[src/rtl/fetch_pkg.sv]
// Shared types and constants for the IF stage.
// Memory models use IMEM_BASE as the instruction window base.
package fetch_pkg;

  typedef enum logic [1:0] {
    BOOT  = 2'd0,
    RUN   = 2'd1,
    FAULT = 2'd2
  } fetch_state_e;

  localparam logic [31:0] NOP_INST  = 32'h0000_0013;
  localparam logic [31:0] IMEM_BASE = 32'h0100_0000;

  typedef struct packed {
    logic [31:0] pc;
    logic [31:0] inst;
    logic        valid;
    logic        fault;
  } if_id_t;

endpackage

[src/rtl/fetch_stage_if_id_reg.sv]
// IF/ID pipeline register with bubble, hold and load controls.
// Bubble beats hold, hold beats load.
module if_id_reg
  import fetch_pkg::*;
#(
  parameter logic [31:0] BUBBLE_INST = 32'h0000_0013
) (
  input  logic        clock,
  input  logic        reset,
  input  logic        bubble,
  input  logic        hold,
  input  logic        load,
  input  logic [31:0] ld_pc,
  input  logic [31:0] ld_inst,
  input  logic        ld_fault,
  output logic [31:0] q_pc,
  output logic [31:0] q_inst,
  output logic        q_valid,
  output logic        q_fault
);

  if_id_t ent_d, ent_q;
  if_id_t bub;

  assign bub = '{pc: 32'h0, inst: BUBBLE_INST,
                 valid: 1'b0, fault: 1'b0};

  always_comb begin
    ent_d = ent_q;
    unique case (1'b1)
      bubble: ent_d = bub;
      hold:   ent_d = ent_q;
      load: begin
        ent_d.pc    = ld_pc;
        ent_d.inst  = ld_inst;
        ent_d.valid = 1'b1;
        ent_d.fault = ld_fault;
      end
      default: ent_d = ent_q;
    endcase
  end

  always_ff @(posedge clock) begin
    if (!reset) ent_q <= bub;
    else        ent_q <= ent_d;
  end

  assign q_pc    = ent_q.pc;
  assign q_inst  = ent_q.inst;
  assign q_valid = ent_q.valid;
  assign q_fault = ent_q.fault;

endmodule

[src/rtl/fetch_stage.sv]
// IF stage: PC, redirect/stall/flush, fault detect, IF/ID.
// FETCH_PERF_EN adds fetch and stall-cycle counters.
module fetch_stage
  import fetch_pkg::*;
#(
  parameter logic [31:0] RESET_PC   = 32'h0100_0000,
  parameter logic [31:0] IMEM_BYTES = 32'h0010_0000,
  parameter logic [31:0] NOP_INST   = fetch_pkg::NOP_INST
) (
  input  logic        clock,
  input  logic        reset,
  output logic [31:0] imem_address,
  output logic        imem_read_write,
  output logic [31:0] imem_data_out,
  input  logic [31:0] imem_data_in,
  input  logic        stall,
  input  logic        flush,
  input  logic        redirect_valid,
  input  logic [31:0] redirect_pc,
  output logic [31:0] if_id_pc,
  output logic [31:0] if_id_inst,
  output logic        if_id_valid,
  output logic        if_id_fault,
  output logic [31:0] pc
`ifdef FETCH_PERF_EN
  ,
  output logic [31:0] perf_fetched,
  output logic [31:0] perf_stall_cycles
`endif
);

  fetch_state_e state_d, state_q;
  logic [31:0]  pc_d, pc_q;
  logic         bubble, hold, load;
  logic [31:0]  ld_inst;
  logic         ld_fault;
  logic         bad_pc;

  // 33-bit compare keeps the upper bound from wrapping.
  logic [32:0] pc_ext, lo_ext, hi_ext;
  assign pc_ext = {1'b0, pc_q};
  assign lo_ext = {1'b0, RESET_PC};
  assign hi_ext = {1'b0, RESET_PC}
                + {1'b0, IMEM_BYTES} - 33'd4;
  assign bad_pc = (pc_q[1:0] != 2'b00)
               || (pc_ext < lo_ext)
               || (pc_ext > hi_ext);

  always_comb begin
    state_d  = state_q;
    pc_d     = pc_q;
    bubble   = 1'b0;
    hold     = 1'b0;
    load     = 1'b0;
    ld_inst  = imem_data_in;
    ld_fault = 1'b0;
    unique case (state_q)
      BOOT: begin
        bubble  = 1'b1;
        state_d = RUN;
      end
      RUN: begin
        if (redirect_valid) begin
          pc_d   = redirect_pc;
          bubble = 1'b1;
        end else if (flush) begin
          bubble = 1'b1;
          if (!stall) pc_d = pc_q + 32'd4;
        end else if (stall) begin
          hold = 1'b1;
        end else if (bad_pc) begin
          load     = 1'b1;
          ld_inst  = NOP_INST;
          ld_fault = 1'b1;
          state_d  = FAULT;
        end else begin
          load = 1'b1;
          pc_d = pc_q + 32'd4;
        end
      end
      FAULT: begin
        bubble = 1'b1;
        if (redirect_valid) begin
          pc_d    = redirect_pc;
          state_d = RUN;
        end
      end
      default: begin
        bubble  = 1'b1;
        state_d = BOOT;
      end
    endcase
  end

  always_ff @(posedge clock) begin
    if (!reset) begin
      state_q <= BOOT;
      pc_q    <= RESET_PC;
    end else begin
      state_q <= state_d;
      pc_q    <= pc_d;
    end
  end

  if_id_reg #(.BUBBLE_INST(NOP_INST)) u_if_id (
    .clock    (clock),
    .reset    (reset),
    .bubble   (bubble),
    .hold     (hold),
    .load     (load),
    .ld_pc    (pc_q),
    .ld_inst  (ld_inst),
    .ld_fault (ld_fault),
    .q_pc     (if_id_pc),
    .q_inst   (if_id_inst),
    .q_valid  (if_id_valid),
    .q_fault  (if_id_fault)
  );

  assign pc              = pc_q;
  assign imem_address    = pc_q;
  assign imem_read_write = 1'b0;
  assign imem_data_out   = 32'h0;

`ifdef FETCH_PERF_EN
  logic [31:0] fetched_d, fetched_q;
  logic [31:0] stalls_d, stalls_q;

  always_comb begin
    fetched_d = fetched_q;
    stalls_d  = stalls_q;
    if (load && !ld_fault && fetched_q != '1)
      fetched_d = fetched_q + 32'd1;
    if (state_q == RUN && stall
        && !redirect_valid && stalls_q != '1)
      stalls_d = stalls_q + 32'd1;
  end

  always_ff @(posedge clock) begin
    if (!reset) begin
      fetched_q <= '0;
      stalls_q  <= '0;
    end else begin
      fetched_q <= fetched_d;
      stalls_q  <= stalls_d;
    end
  end

  assign perf_fetched      = fetched_q;
  assign perf_stall_cycles = stalls_q;
`endif

endmodule

[config.mk]
export PLATFORM = asap7
export DESIGN_NAME = fetch_stage
export DESIGN_NICKNAME = d
export VERILOG_FILES = /design/src/rtl/fetch_pkg.sv /design/src/rtl/fetch_stage_if_id_reg.sv /design/src/rtl/fetch_stage.sv
export SDC_FILE = /design/constraint.sdc
export NUM_CORES = 1
export LEC_CHECK = 0
export BUFFER_PORTS_ARGS = -buffer_cell BUFx2_ASAP7_75t_R
export CORE_MARGIN = 1.2
export CORE_UTILIZATION = 46
export CORNER = BC
export DETAILED_ROUTE_END_ITERATION = 6
export PLACE_DENSITY = 0.75
export SLEW_MARGIN = 40
export SYNTH_ARGS = -nofsm -noshare
export SYNTH_HDL_FRONTEND = slang
export SYNTH_SLANG_ARGS = --single-unit
[constraint.sdc]
# times in ps, capacitances in fF
create_clock -name clock -period 590 [get_ports clock]
set_clock_uncertainty 15 [all_clocks]
set_input_delay 29.5 -clock clock [delete_from_list [all_inputs] [get_ports clock]]
set_output_delay 29.5 -clock clock [all_outputs]
set_load 10 [all_outputs]
==> results of run 1 <==
sequential cells by signal (all words and copies together) (netlist names):
name,flops
imem_address,32
state_q,2
u_if_id.q_fault,1
u_if_id.q_inst,32
u_if_id.q_pc,32
u_if_id.q_valid,1
layer usage:
layer	track usage, %	wire length [um]	vias to the layer above
M1	-	-	2742
M2	24.2	817	3722
M3	19.3	959	522
M4	2.82	223	135
M5	3.84	122	0
M6	0	0	0
M7	0	0	-
final cells by class:
cell class / count / area (um2) / area share, %
Inverter: 114 / 4.99 / 4.90
Tap cell: 96 / 2.80 / 2.75
Timing Repair Buffer: 315 / 24.1 / 23.7
Tie cell: 33 / 1.44 / 1.42
Clock buffer: 12 / 1.66 / 1.63
Sequential cell: 100 / 29.2 / 28.7
Clock inverter: 3 / 0.510 / 0.502
Multi-Input combinational cell: 356 / 37.0 / 36.4
cells in the mapped netlist, drive strengths merged, types with 3 or more instances:
| cell type | n |
|---|---|
| AND2 | 64 |
| AND3 | 10 |
| AND4 | 6 |
| AO21 | 17 |
| AO22 | 4 |
| AO32 | 57 |
| AOI21 | 6 |
| AOI211 | 3 |
| BUF | 115 |
| DFFHQN | 100 |
| INV | 114 |
| NAND2 | 41 |
| NOR2 | 10 |
| NOR3 | 3 |
| OA21 | 13 |
| OA211 | 41 |
| OAI21 | 6 |
| OR3 | 32 |
| OR4 | 23 |
| OR5 | 5 |
stage by stage:
step / setup slack, ps / utilization [%] / instances
after floorplan: 343 / - / 718
after global placement: 271 / 52.9 / 898
after detailed placement: 268 / 54.0 / 909
after CTS: 271 / 59.8 / 1028
after global routing: 258 / 59.8 / 1029
final: 266 / 59.8 / 1029
kinds of logic (layout without fill, tap and decap cells):
| family | after synthesis | count (layout) |
|---|---|---|
| flip-flops | 100 | 100 |
| buffers and inverters | 229 | 444 |
| AO/OA/AOI/OAI | 158 | 158 |
| XOR/XNOR | 1 | 1 |
| AND/OR/NAND/NOR | 197 | 197 |
| other | 1 | 33 |
path summary, 6_finish.rpt:
check	cells after the start	slack, ps	to
max reg2reg	5	266	u_if_id.q_inst[28]
min reg2reg	2	32	u_if_id.q_valid
min	5	3	imem_address[20]
max	5	266	u_if_id.q_inst[28]
worst max-delay path: cells and delay by family, from the launching register on:
kind | cells | cell delay [ps]
AO/OA/AOI/OAI | 1 | 37
flip-flops | 1 | 55
AND/OR/NAND/NOR | 4 | 200
power breakdown:
group	internal [mW]	switching, mW	total (mW)
clock	0.0770	0.0914	0.168
sequential	0.264	0.00949	0.274
combinational	0.0613	0.111	0.172
==> qor.csv, run 1 <==
metric;value;unit
fin_setup_tns;0;ps
clk_latency;51;ps
synthArstFlopShare;0;%
setup_viol;0;
end_kind;flop;
startpoint;state_q[0];
drt-wirelength-per-cell;2.06;um
cp_cell_sequence;OR3x1 -> NOR2x1 -> AND4x1 -> AO32x1 -> AND2x2;
synth.avg_cell_area;0.117;um2
finalHoldViolCount;0;
drtPass1Iterations;4;
outcome;finished clean;
p_leak;64.6;nW
start_util;47.1;%
final_cell_mix;BUFx2, INVx1, DFFHQNx1;
cts.clk_slew.worst_paths;22;ps
grt_use_total;10.2;%
final_common_cell;BUFx2;
cts_hold_buf;104;
slew_violations;0;
worstHoldStart;redirect_pc[20];
portBuffers;198;
diodes;0;
first_global_vias;6454;
final_nets;998;
dieArea;243;um2
drive_gt1_share;49.3;%
vias;7121;
yosysTopAreaCellShare;36.4;%
n_fill_cell;926;
ys.flop_type;DFFHQNx1;
drc_errors;0;
synth_seq_cells;100;
synth_compound_area_share;23.3;%
rsz0062_at_grt;false;
gp_congestion;0.559;
coreArea;170;um2
min-delay-path-class;in2reg;
synth_simple_gate_area_share;22.7;%
cts_tree;done;
path_class;reg2reg;
cts_setup_buffers;0;
hold_ws;2.68;ps
grt_pass1_wl;3.24;mm
r2r_start;state_q[0];
dp_hpwl;1.51;mm
totalWireLength;2.12;mm
die_h;15.6;um
ctsHtreeMaxLevel;3;
yosysTopAreaCell;DFFHQNx1;
ys_types;39;
synth_area;80.0;um2
min_period;324;ps
vias_per_cell;6.92;
p_per_area;6040;mW/mm2
ys_top_cells_by_area;DFFHQNx1, BUFx2, AO32x1, AND2x2, INVx1;
root_buffer;BUFx4;
clk_path_buf_depth;2;
syn_to_final_growth;27.0;%
rows;48;
die_width;15.6;um
synth_seq_area_share;36.4;%
dpl_cell_area;91.9;um2
max_freq;3080;MHz
clkSinkCount;100;
stdcell_area;102;um2
yosysWarnings;1;
grt_overflow;0;
slew_headroom;53.0;%
power;0.614;mW
cap_violations;0;
grt_start_max_net_pins;54;
first_iter_violations;165;
startpoint_type;flop;
cts-buffers-inserted;9;
ioPinCount;232;
min_period_over_period;55.0;%
arrival;351;ps
crit_fanout;34;
syn_inst;686;
ctsResizeCount;0;
synth_comb_area_leader;compound AO/OA/AOI/OAI gates;
crit_path_max_incr_delay;85;ps
synth-xor-area-share;0.200;%
cp.required;617;ps
antenna_left;0;
worst_slew_pin_slew;150;ps
max-vdd-ir-drop;1.59;mV
crit_path_top_delay_cell;AND4x1;
synth_fa_ha_area_share;0;%
Note: power is estimated with default switching activity, not from simulation.
==> run 2: changes to the inputs <==
--- a/config.mk
+++ b/config.mk
@@ -5,12 +5,13 @@
 export SDC_FILE = /design/constraint.sdc
 export NUM_CORES = 1
 export LEC_CHECK = 0
+export ABC_AREA = 1
 export BUFFER_PORTS_ARGS = -buffer_cell BUFx2_ASAP7_75t_R
 export CORE_MARGIN = 1.2
 export CORE_UTILIZATION = 46
 export CORNER = BC
 export DETAILED_ROUTE_END_ITERATION = 6
-export PLACE_DENSITY = 0.75
+export PLACE_DENSITY = 0.77
 export SLEW_MARGIN = 40
 export SYNTH_ARGS = -nofsm -noshare
 export SYNTH_HDL_FRONTEND = slang
==> constraint.sdc (replaced) <==
# times in ps, capacitances in fF
create_clock -name clock -period 286 [get_ports clock]
set_clock_uncertainty 15 [all_clocks]
set_input_delay 14.3 -clock clock [delete_from_list [all_inputs] [get_ports clock]]
set_output_delay 14.3 -clock clock [all_outputs]
set_load 10 [all_outputs]
==> qor.csv, run 2 <==
metric;value;unit
first_iter_violations;124;
clk_latency;52;ps
grt_start_max_net_pins;60;
synth_seq_area_share;32.7;%
dp_slack;34.5;ps
yosysMostFrequentCell;INVx1;
clk_path_buf_depth;2;
cap_violations;0;
drt-wirelength-per-cell;1.80;um
synth.avg_cell_area;0.113;um2
gp_congestion;0.548;
ys.flop_type;DFFHQNx1;
vias_per_cell;6.09;
crit_path_top_delay_cell;DFFHQNx1;
cp_common_cell;NAND2x1;
seq_area;29.2;um2
max_freq;3790;MHz
cts.clk_slew.worst_paths;25;ps
crit_fanout;30;
yosysWarnings;1;
synthArstFlopShare;0;%
cp.required;317;ps
r2r_slack;22;ps
ioPinCount;232;
grt_overflow;0;
cts_tree;done;
clkSinkCount;100;
die_width;16.3;um
arrival;294;ps
finalHoldViolCount;0;
ctsHtreeMaxLevel;3;
final_nets;1221;
worstHoldStart;flush;
worst_slew_pin_slew;116;ps
grt_pass1_wl;3.58;mm
end_kind;flop;
drc_errors;0;
fin_setup_tns;0;ps
min-delay-path-class;in2reg;
dp_hpwl;1.54;mm
dieArea;266;um2
vias;7667;
cts-buffers-inserted;9;
startpoint_type;flop;
yosysTopAreaCellShare;32.7;%
finalWorstSetupSlack;22.5;ps
first_global_vias;7622;
drive_gt1_share;50.3;%
drtPass1Iterations;3;
hold_ws;1.29;ps
synth_area;89.2;um2
yosysTopAreaCell;DFFHQNx1;
root_buffer;BUFx4;
grt_use_total;10.4;%
min_period_over_period;92.1;%
outcome;finished clean;
diodes;0;
ys_types;34;
synth_seq_cells;100;
r2r_start;imem_address[24];
syn_to_final_growth;32.4;%
crit_family;simple AND/OR/NAND/NOR gates;
crit_path_max_incr_delay;59;ps
final_cell_mix;BUFx2, INVx1, AND2x2;
coreArea;191;um2
slew_violations;0;
multi_input_area;45.9;um2
final_common_cell;BUFx2;
start_util;46.7;%
cp_cell_sequence;INVx3 -> NAND2x1 -> NOR2x1 -> NAND2x1 -> NOR2x1 -> AND2x2 -> INVx2 -> OAI22x1 -> BUFx2 -> NAND2x1 -> BUFx2;
ys_top_cells_by_area;DFFHQNx1, AND2x2, NAND2x1, BUFx2, NOR2x1;
cts_setup_buffers;0;
min_period;264;ps
p_leak;72.8;nW
path_class;reg2reg;
startpoint;imem_address[24];
synthTopCellsByCount;INVx1, AND2x2, DFFHQNx1, BUFx2, NAND2x1;
antenna_left;0;
die_h;16.3;um
n_fill_cell;1000;
rsz0062_at_grt;false;
syn_inst;792;
totalWireLength;2.26;mm
rows;51;
max-vdd-ir-drop;3.74;mV
critPathBufInv;4;
slew_headroom;63.7;%
p_per_area;11100;mW/mm2
setup_viol;0;
portBuffers;198;
## run 2: timing repair
| item | in CTS | in global routing |
|---|---|---|
| resized for setup | 0 | 0 |
| hold buffers | 210 | 2 |
| hold endpoints to repair | 79 | 2 |
## run 2: cell families after synthesis
family | Yosys count | share of synthesized area [%]
other cells | 1 | 0.0491
compound gates | 174 | 21.8
buf+inv | 230 | 15.8
flops | 100 | 32.7
xor+xnor | 3 | 0.540
simple gates | 284 | 29.1
## run 2: cell type report
type,instances,area share [%]
Inverter,127,4.80
Tie cell,33,1.22
Clock inverter,7,1.06
Tap cell,102,2.52
Clock buffer,9,0.778
Multi-Input combinational cell,461,38.9
Timing Repair Buffer,420,26.1
Sequential cell,100,24.7
## run 2: worst paths after layout
path,depth (start not counted),endpoint
max,11,u_if_id.q_inst[4]
min reg2reg,2,u_if_id.q_inst[0]
min,5,state_q[0]
max reg2reg,11,u_if_id.q_inst[4]
## run 2: tightest hold or removal path, cell delays in order
cell	delay, ps
BUFx2	11
BUFx2	12
NOR2x1	10
AND3x1	20
AOI211x1	13
## run 2: through the flow
step	util [%]	cell area (um2)	std cells	power [mW]
detailed placement	52.6	100	1031	0.952
CTS	61.7	118	1257	1.32
global placement	52.6	100	1031	0.951
global route	61.8	118	1259	1.35
floorplan	-	90.6	824	0.917
finish	61.8	118	1259	1.31
## run 2: report_power, final
group	switching (mW)	leakage (nW)	total, mW	internal (mW)
logic	0.278	55.2	0.422	0.144
clock network	0.222	1.37	0.323	0.102
registers	0.0227	16.3	0.570	0.547
## run 2: routing by layer
metal	wire, um	track usage [%]	vias to the layer above
M1	-	-	3075
M2	818	22.1	3956
M3	1090	21.6	499
M4	228	3.03	135
M5	129	3.87	2
M6	0	0	0
M7	0	0	-
